File: src/rtl/sipo_rx_if.sv
// Bundle of the serial-link and parallel-consumer signals around sipo_rx.
// The receiver takes the slave modport; the link/consumer side takes master.
interface sipo_rx_if #(
  parameter int WIDTH = 4
);
  logic             serial_in;
  logic             bit_valid;
  logic             frame_start;
  logic             data_ready;
  logic             clr_overrun;
  logic [WIDTH-1:0] data_out;
  logic             data_valid;
  logic             overrun;
  logic             busy;

  modport master (
    output serial_in,
    output bit_valid,
    output frame_start,
    output data_ready,
    output clr_overrun,
    input  data_out,
    input  data_valid,
    input  overrun,
    input  busy
  );

  modport slave (
    input  serial_in,
    input  bit_valid,
    input  frame_start,
    input  data_ready,
    input  clr_overrun,
    output data_out,
    output data_valid,
    output overrun,
    output busy
  );
endinterface

File: src/rtl/sipo_rx.sv
// MSB-first serial-in parallel-out receiver with a valid/ready holding register
// and a sticky overrun flag for words dropped under back-pressure.
//
// Handshake: a word moves to the consumer on a rising edge where
// data_valid && data_ready; data_out is frozen while data_valid is high and
// the word has not been accepted.
module sipo_rx #(
  parameter int WIDTH = 4
) (
  input  logic     clk,
  input  logic     rst_n,
  sipo_rx_if.slave bus,
  output logic     state_dbg_o
);

  typedef enum logic {
    IDLE  = 1'b0,
    SHIFT = 1'b1
  } state_e;

  localparam int             CW   = $clog2(WIDTH);
  localparam logic [CW-1:0]  LAST = CW'(WIDTH - 1);

  state_e           state_q;
  logic [CW-1:0]    cnt_q;
  logic [WIDTH-1:0] shift_q;
  logic [WIDTH-1:0] data_q;
  logic             valid_q;
  logic             overrun_q;
  logic             busy_q;

  logic [WIDTH-1:0] word_d;
  logic             start_d;
  logic             complete_d;
  logic             accept_d;
  logic             drop_d;

  always_comb begin
    word_d     = {shift_q[WIDTH-2:0], bus.serial_in};
    start_d    = bus.bit_valid && bus.frame_start;
    // frame_start takes priority over completion: a start bit always resyncs.
    complete_d = bus.bit_valid && !bus.frame_start &&
                 (state_q == SHIFT) && (cnt_q == LAST);
    accept_d   = valid_q && bus.data_ready;
    drop_d     = complete_d && valid_q && !bus.data_ready;
  end

  always_ff @(posedge clk or negedge rst_n) begin
    if (!rst_n) begin
      state_q   <= IDLE;
      cnt_q     <= '0;
      shift_q   <= '0;
      data_q    <= '0;
      valid_q   <= 1'b0;
      overrun_q <= 1'b0;
      busy_q    <= 1'b0;
    end else begin
      case (state_q)
        IDLE: begin
          if (start_d) begin
            shift_q <= {{(WIDTH-1){1'b0}}, bus.serial_in};
            cnt_q   <= CW'(1);
            state_q <= SHIFT;
            busy_q  <= 1'b1;
          end
        end
        SHIFT: begin
          if (start_d) begin
            shift_q <= {{(WIDTH-1){1'b0}}, bus.serial_in};
            cnt_q   <= CW'(1);
          end else if (complete_d) begin
            shift_q <= word_d;
            cnt_q   <= '0;
            state_q <= IDLE;
            busy_q  <= 1'b0;
          end else if (bus.bit_valid) begin
            shift_q <= word_d;
            cnt_q   <= cnt_q + CW'(1);
          end
        end
        default: begin
          state_q <= IDLE;
          busy_q  <= 1'b0;
        end
      endcase

      // A completing word may replace one that is being accepted on this edge.
      if (complete_d && (!valid_q || accept_d)) begin
        data_q  <= word_d;
        valid_q <= 1'b1;
      end else if (accept_d) begin
        valid_q <= 1'b0;
      end

      if (drop_d) begin
        overrun_q <= 1'b1;
      end else if (bus.clr_overrun) begin
        overrun_q <= 1'b0;
      end
    end
  end

  assign bus.data_out   = data_q;
  assign bus.data_valid = valid_q;
  assign bus.overrun    = overrun_q;
  assign bus.busy       = busy_q;
  assign state_dbg_o    = (state_q == SHIFT);

endmodule

File: src/flat_wrapper.sv
// flat-port wrapper written by rule: the top's interface ports become plain ports
module sipo_rx_flat 
#(
  parameter int WIDTH = 4
)
  (clk, rst_n, state_dbg_o, bus_serial_in, bus_bit_valid, bus_frame_start, bus_data_ready, bus_clr_overrun, bus_data_out, bus_data_valid, bus_overrun, bus_busy);
  sipo_rx_if #(.WIDTH(WIDTH)) bus_i ();
  input  logic clk;
  input  logic rst_n;
  output logic state_dbg_o;
  input wire logic [$bits(bus_i.serial_in)-1:0] bus_serial_in;
  input wire logic [$bits(bus_i.bit_valid)-1:0] bus_bit_valid;
  input wire logic [$bits(bus_i.frame_start)-1:0] bus_frame_start;
  input wire logic [$bits(bus_i.data_ready)-1:0] bus_data_ready;
  input wire logic [$bits(bus_i.clr_overrun)-1:0] bus_clr_overrun;
  output wire logic [$bits(bus_i.data_out)-1:0] bus_data_out;
  output wire logic [$bits(bus_i.data_valid)-1:0] bus_data_valid;
  output wire logic [$bits(bus_i.overrun)-1:0] bus_overrun;
  output wire logic [$bits(bus_i.busy)-1:0] bus_busy;
  assign bus_i.serial_in = bus_serial_in;
  assign bus_i.bit_valid = bus_bit_valid;
  assign bus_i.frame_start = bus_frame_start;
  assign bus_i.data_ready = bus_data_ready;
  assign bus_i.clr_overrun = bus_clr_overrun;
  assign bus_data_out = bus_i.data_out;
  assign bus_data_valid = bus_i.data_valid;
  assign bus_overrun = bus_i.overrun;
  assign bus_busy = bus_i.busy;
  sipo_rx #(.WIDTH(WIDTH)) u_core (.clk(clk), .rst_n(rst_n), .bus(bus_i), .state_dbg_o(state_dbg_o));
endmodule
File: config.mk
export PLATFORM = ihp-sg13g2
export DESIGN_NAME = sipo_rx_flat
export DESIGN_NICKNAME = d
export VERILOG_FILES = /design/src/rtl/sipo_rx_if.sv /design/src/rtl/sipo_rx.sv /design/src/flat_wrapper.sv
export SDC_FILE = /design/constraint.sdc
export NUM_CORES = 1
export LEC_CHECK = 0
export BUFFER_PORTS_ARGS = -buffer_cell sg13g2_buf_2
export CAP_MARGIN = 25
export CORE_AREA = 35 35 98 101
export DETAILED_ROUTE_END_ITERATION = 16
export DIE_AREA = 0 0 133 136
export SETUP_SLACK_MARGIN = 0.05
export SYNTH_ARGS = -nofsm -noshare
export SYNTH_HDL_FRONTEND = slang
export SYNTH_SLANG_ARGS = --single-unit
File: constraint.sdc
create_clock -name clk -period 2.1 [get_ports clk]
set_clock_uncertainty 0.05 [all_clocks]
set_input_delay 0 -clock clk [delete_from_list [all_inputs] [get_ports clk]]
set_output_delay 0 -clock clk [all_outputs]
set_load 0.005 [all_outputs]
==> results of run 1 <==
[metal layers]
layer | up-vias | track usage, % | routed length [µm]
Metal5 | - | 0 | 0
Metal4 | 0 | 0 | 6
Metal3 | 4 | 2.619 | 877
Metal2 | 182 | 4.006 | 1124
Metal1 | 223 | - | -
[cell families (layout without fill, tap and decap cells)]
family,after synthesis,after routing,share of synthesized area [%]
buf+inv,4,28,3.867
simple gates,15,15,13.89
compound gates,10,10,10.01
mux,6,6,10.55
flops,13,13,61.69
[power by group]
part | switching [W] | total [W] | internal (W)
sequential | 0.0000365 | 0.000482 | 0.000445
clock | 0.0000492 | 0.0000795 | 0.0000301
combinational | 0.0000628 | 0.000160 | 0.0000968
[sequential cells by signal, indices dropped and copies added, names as in the netlist]
| signal | cells |
|---|---|
| u_core.bus.overrun | 1 |
| u_core.shift_q | 3 |
| u_core.bus.data_out | 4 |
| u_core.bus.data_valid | 1 |
| u_core.bus.busy | 1 |
| u_core.cnt_q | 2 |
| u_core.state_dbg_o | 1 |
[Yosys cell counts (all sizes together)]
cell type,instances
a21o,2
a22oi,3
and2,4
and3,1
buf,1
dfrbpq,13
inv,3
mux2,6
nand2,1
nand2b,6
nand3,1
nand4,1
nor2b,1
o21ai,5
[area by class of cell]
type / count / area, µm² / area share [%]
clock inverter: 1 / 5.443 / 0.4304
clock buffer: 3 / 27.22 / 2.152
inverter: 3 / 16.33 / 1.291
multi-input combinational: 31 / 355.6 / 28.12
timing repair buffer: 21 / 223.2 / 17.65
sequential: 13 / 636.9 / 50.36
[through the flow]
step | hold slack, ps | total power [W] | cell area, µm² | setup slack, ps
global placement | 140.0 | 0.0006439 | 1150 | 1117
CTS | 11.79 | 0.0007338 | 1265 | 1051
finish | 14.24 | 0.0007207 | 1265 | 1055
floorplan | 31.09 | 0.0005708 | 1032 | 1156
global route | 13.80 | 0.0007601 | 1265 | 951.7
detailed placement | 152.8 | 0.0006492 | 1150 | 1083
[layout by cell type (no fill, tap or decap)]
| master | count |
|---|---|
| and2_1 | 4 |
| a21o_1 | 2 |
| buf_1 | 2 |
| mux2_1 | 6 |
| dlygate4sd3_1 | 5 |
| nand2_1 | 1 |
| buf_2 | 17 |
| o21ai_1 | 5 |
| inv_1 | 4 |
| and3_1 | 1 |
| a22oi_1 | 3 |
| nand3_1 | 1 |
| nor2b_2 | 1 |
| nand2b_1 | 6 |
| nand4_1 | 1 |
| dfrbpq_1 | 13 |
[worst min path at each step]
stage	end	slack (ps)	from	depth (start not counted)
finish	u_core.bus.data_valid	10	bus_data_ready	3
global route	u_core.bus.data_valid	10	bus_data_ready	3
floorplan	u_core.cnt_q[1]	30	bus_frame_start	1
detailed placement	u_core.bus.overrun	150	bus_clr_overrun	3
global placement	u_core.bus.overrun	140	bus_clr_overrun	3
CTS	u_core.bus.data_valid	10	bus_data_ready	3
[tightest hold or removal path: stages]
cell and delay (ps):
buf_2 50, nand2b_1 100, nand2_1 60
[timing repair]
item	CTS	global route
hold buffers	5	0
gates resized for setup	0	0
endpoints found under the setup margin	0	0
hold endpoints to repair	10	0
setup buffers	0	0
==> results.toml, run 1 <==
[run_status]
status = "completed"

[yosys]
synthCells = 48
ys_seq_elements = 13
yosysSeqAreaShare_pct = 61.69
synthDistinctLibCells = 14
synth_top_area_cell = "dfrbpq_1"
synthTopCellsByArea = "dfrbpq_1, mux2_1, nand2b_1"
synth_top_area_share_pct = 61.69
avgSynthCellArea_um2 = 21.51
syn_nets = 55
yosysWarnings = 1
netlist_area_um2 = 1032

[sta]
relSlewSlack_pct = 88.97
fin_crit_ps = 1045
rsz0062_at_grt = "no"
tightest_slew_ps = 276.7
maxSlewViolCount = 0
final-hold-violation-count = 0
setup_viol = 0
period_share_pct = 49.75
drv_fanout = 0
fin_tns_setup_ps = 0
fmax_ghz = 0.9572

[setup_path]
critPathCaptureType = "flip-flop"
crit_path_end = "u_core.bus.data_out[3]"
crit_start = "u_core.state_dbg_o"
slowest_stage = "nand4_1"
reg2regPathDepth = 3
required_ps = 2110
critPathMaxStageDelay_ps = 280
path_cells = "and2_1 > nand4_1 > mux2_1"
r2r_end = "u_core.bus.data_out[3]"
path_buf_inv = 0
criticalPathCategory = "reg2reg"
rrSetupSlack_ps = 1060
cp.arrival_ps = 1060
path_depth = 3
cp_max_fo = 7
r2r-start = "u_core.state_dbg_o"
cp-start-kind = "flip-flop"
critPathTopFamily = "simple AND/OR/NAND/NOR gates"

[layout]
antenna_cells = 0
fillCellCount = 260
synthToLayoutAreaGrowth_pct = 22.50
fin_nets = 80
layout-drive-gt1-share_pct = 25.00
instances_no_fill = 72
post-route-util_pct = 33.25

[global_routing]
antenna_found_initial = 0
gr-usage-all-layers_pct = 1.616
grt_max_degree = 8
grt_pass1_wl_mm = 3.081
overflow = 0
grt_pass1_vias = 455

[detailed_routing]
dr.first_iter.drc_count = 10
route.detailed.drc = 0
dr.pass1.iters = 3
via_per_inst = 5.681
wl_per_cell_um = 27.89
vias = 409
routed_wl_mm = 2.008
drtAntennaViolNets = 0

[clocking]
clk_path_buf_depth = 2
cts_buffers = 3
clk_pin_slew_ps = 70
root_buffer = "buf_2"
clock-sinks = 13
insertion_delay_ps = 170
cts_tree = "built"
htreeDepth = 1

[flow_run]
maxCapViolations = 0

[power_and_ir_drop]
power.leakage_nw = 163.3
p_per_area_nw_per_um2 = 569.9
peakVddDrop_uv = 2050

[floorplanning]
nWellTaps = 0
dieArea_um2 = 18090
start_util_pct = 27.15
core_um2 = 3803
die_h_um = 136
rows = 16
pin_count = 15
die_x_um = 133

[worst_hold_path]
hp-class = "in2reg"

[place]
post-place-cells = 63
dp_hpwl_mm = 1.653
gp_congestion = 0.4820
io_buffer_count = 14
No activity file was read; power rests on OpenSTA's default activity.
==> inputs of run 2 (changes only) <==
clock period = 1 ns   (was 2.1 ns; I/O delays follow)
==> run 2 against run 1 <==
Worst setup slack got worse by 960 ps; count of clock-buffer cells in the layout did not move; sequential cell count unchanged; worst hold slack got worse by 7.8 ps; core utilization is 0.52 points higher; via count grew 0.24%; final cell count is 2.8% higher; final area is 1.6% higher; largest cell class unchanged.
==> results.toml, run 2 (same netlist as run 1, synthesis figures left out) <==
[setup_path]
criticalPathCategory = "in2reg"
rrSetupSlack_ps = 130
critPathCaptureType = "flip-flop"
cp_max_fo = 7
cp.arrival_ps = 910
cp-start-kind = "input port"
crit_start = "bus_frame_start"
r2r-start = "u_core.cnt_q[0]"
crit_path_end = "u_core.bus.data_out[2]"
required_ps = 1010
r2r_end = "u_core.bus.data_out[2]"
reg2regPathDepth = 4

[detailed_routing]
drtAntennaViolNets = 0
route.detailed.drc = 0
dr.first_iter.drc_count = 14
dr.pass1.iters = 4
vias = 410
routed_wl_mm = 1.969
wl_per_cell_um = 26.61
via_per_inst = 5.541

[floorplanning]
core_um2 = 3803
die_h_um = 136
pin_count = 15
die_x_um = 133
start_util_pct = 27.15
rows = 16
dieArea_um2 = 18090
nWellTaps = 0

[layout]
post-route-util_pct = 33.78
antenna_cells = 0
final_cell_mix = "buf_2, dfrbpq_1, nand2b_1, mux2_1, o21ai_1"
instances_no_fill = 74
largest_reg_flops = 4
layout-drive-gt1-share_pct = 27.03
fillCellCount = 246
mostFrequentLayoutCell = "buf_2"
synthToLayoutAreaGrowth_pct = 24.43
fin_nets = 82

[place]
gp_congestion = 0.4733
post-place-cells = 64
io_buffer_count = 14
dp_hpwl_mm = 1.619

[sta]
final-hold-violation-count = 0
tightest_slew_ps = 200.6
fmax_ghz = 1.108
period_share_pct = 90.24
maxSlewViolCount = 0
relSlewSlack_pct = 92.00
fin_crit_ps = 902.4
rsz0062_at_grt = "no"
hold_ws_ps = 6.491
drv_fanout = 0
setup_viol = 0
fin_tns_setup_ps = 0

[global_routing]
grt_pass1_wl_mm = 2.973
grt_max_degree = 9
gr-usage-all-layers_pct = 1.588
grt_pass1_vias = 431
antenna_found_initial = 0
overflow = 0

[clocking]
cts_buffers = 3
clk_pin_slew_ps = 60
clk_path_buf_depth = 2
root_buffer = "buf_2"
cts_tree = "built"
htreeDepth = 1
clock-sinks = 13
insertion_delay_ps = 170

[worst_hold_path]
hp-class = "in2async"

[power_and_ir_drop]
p_per_area_nw_per_um2 = 1185
peakVddDrop_uv = 3295
power.leakage_nw = 165.2

[flow_run]
maxCapViolations = 0

[run_status]
status = "completed"
-- run 2: changes by cell type in the layout (fill, tap and decap cells not counted) --
cell	before	now
buf_4	0	2
dlygate4sd3_1	5	4
buf_1	2	3
-- run 2: repair_timing --
action / in CTS / in global routing
gates resized for setup: 0 / 0
hold buffers: 4 / 0
setup buffers: 1 / 1
hold endpoints to repair: 7 / 0
pin swaps: 1 / 1
endpoints found under the setup margin: 4 / 5
-- run 2: worst min-delay path by stage --
| stage | from | end | slack, ps | depth (start not counted) |
|---|---|---|---|---|
| CTS | rst_n | u_core.bus.data_out[0] | 5 | 1 |
| global route | rst_n | u_core.bus.data_out[1] | 6 | 1 |
| detailed placement | bus_clr_overrun | u_core.bus.overrun | 150 | 3 |
| global placement | bus_clr_overrun | u_core.bus.overrun | 140 | 3 |
| finish | rst_n | u_core.bus.data_out[0] | 6 | 1 |
| floorplan | bus_frame_start | u_core.cnt_q[1] | 30 | 1 |
-- run 2: layout make-up --
| class | instances | area [µm²] | area share [%] |
|---|---|---|---|
| Sequential cell | 13 | 636.9 | 49.58 |
| Timing Repair Buffer | 23 | 243.1 | 18.93 |
| Clock inverter | 1 | 5.443 | 0.4237 |
| Clock buffer | 3 | 27.22 | 2.119 |
| Multi-Input combinational cell | 31 | 355.6 | 27.68 |
| Inverter | 3 | 16.33 | 1.271 |
-- run 2: power by group --
| group | internal (W) | switching, W | total (W) |
|---|---|---|---|
| clock | 0.0000631 | 0.0000970 | 0.000160 |
| combinational | 0.000215 | 0.000144 | 0.000359 |
| sequential | 0.000936 | 0.0000670 | 0.00100 |
-- run 2: critical path, stage by stage --
cell	delay, ps
dlygate4sd3_1	360
buf_2	120
nor2b_2	80
nand4_1	110
buf_4	120
mux2_1	120
-- run 2: through the flow --
stage	cell area (µm²)	total power [W]	worst slack (ps)
after floorplan	1032	0.001199	55.51
after global placement	1158	0.001357	87.33
after detailed placement	1158	0.001368	58.21
after CTS	1270	0.001536	92.09
after global routing	1285	0.001604	57.54
final	1285	0.001522	97.57
-- run 2: per-layer routing --
layer   up-vias  global-route usage [%]  wire, µm
Metal1      229                       -         -
Metal2      181                   3.879      1087
Metal3        0                   2.619       881
Metal4        0                       0         0
Metal5        -                       0         0
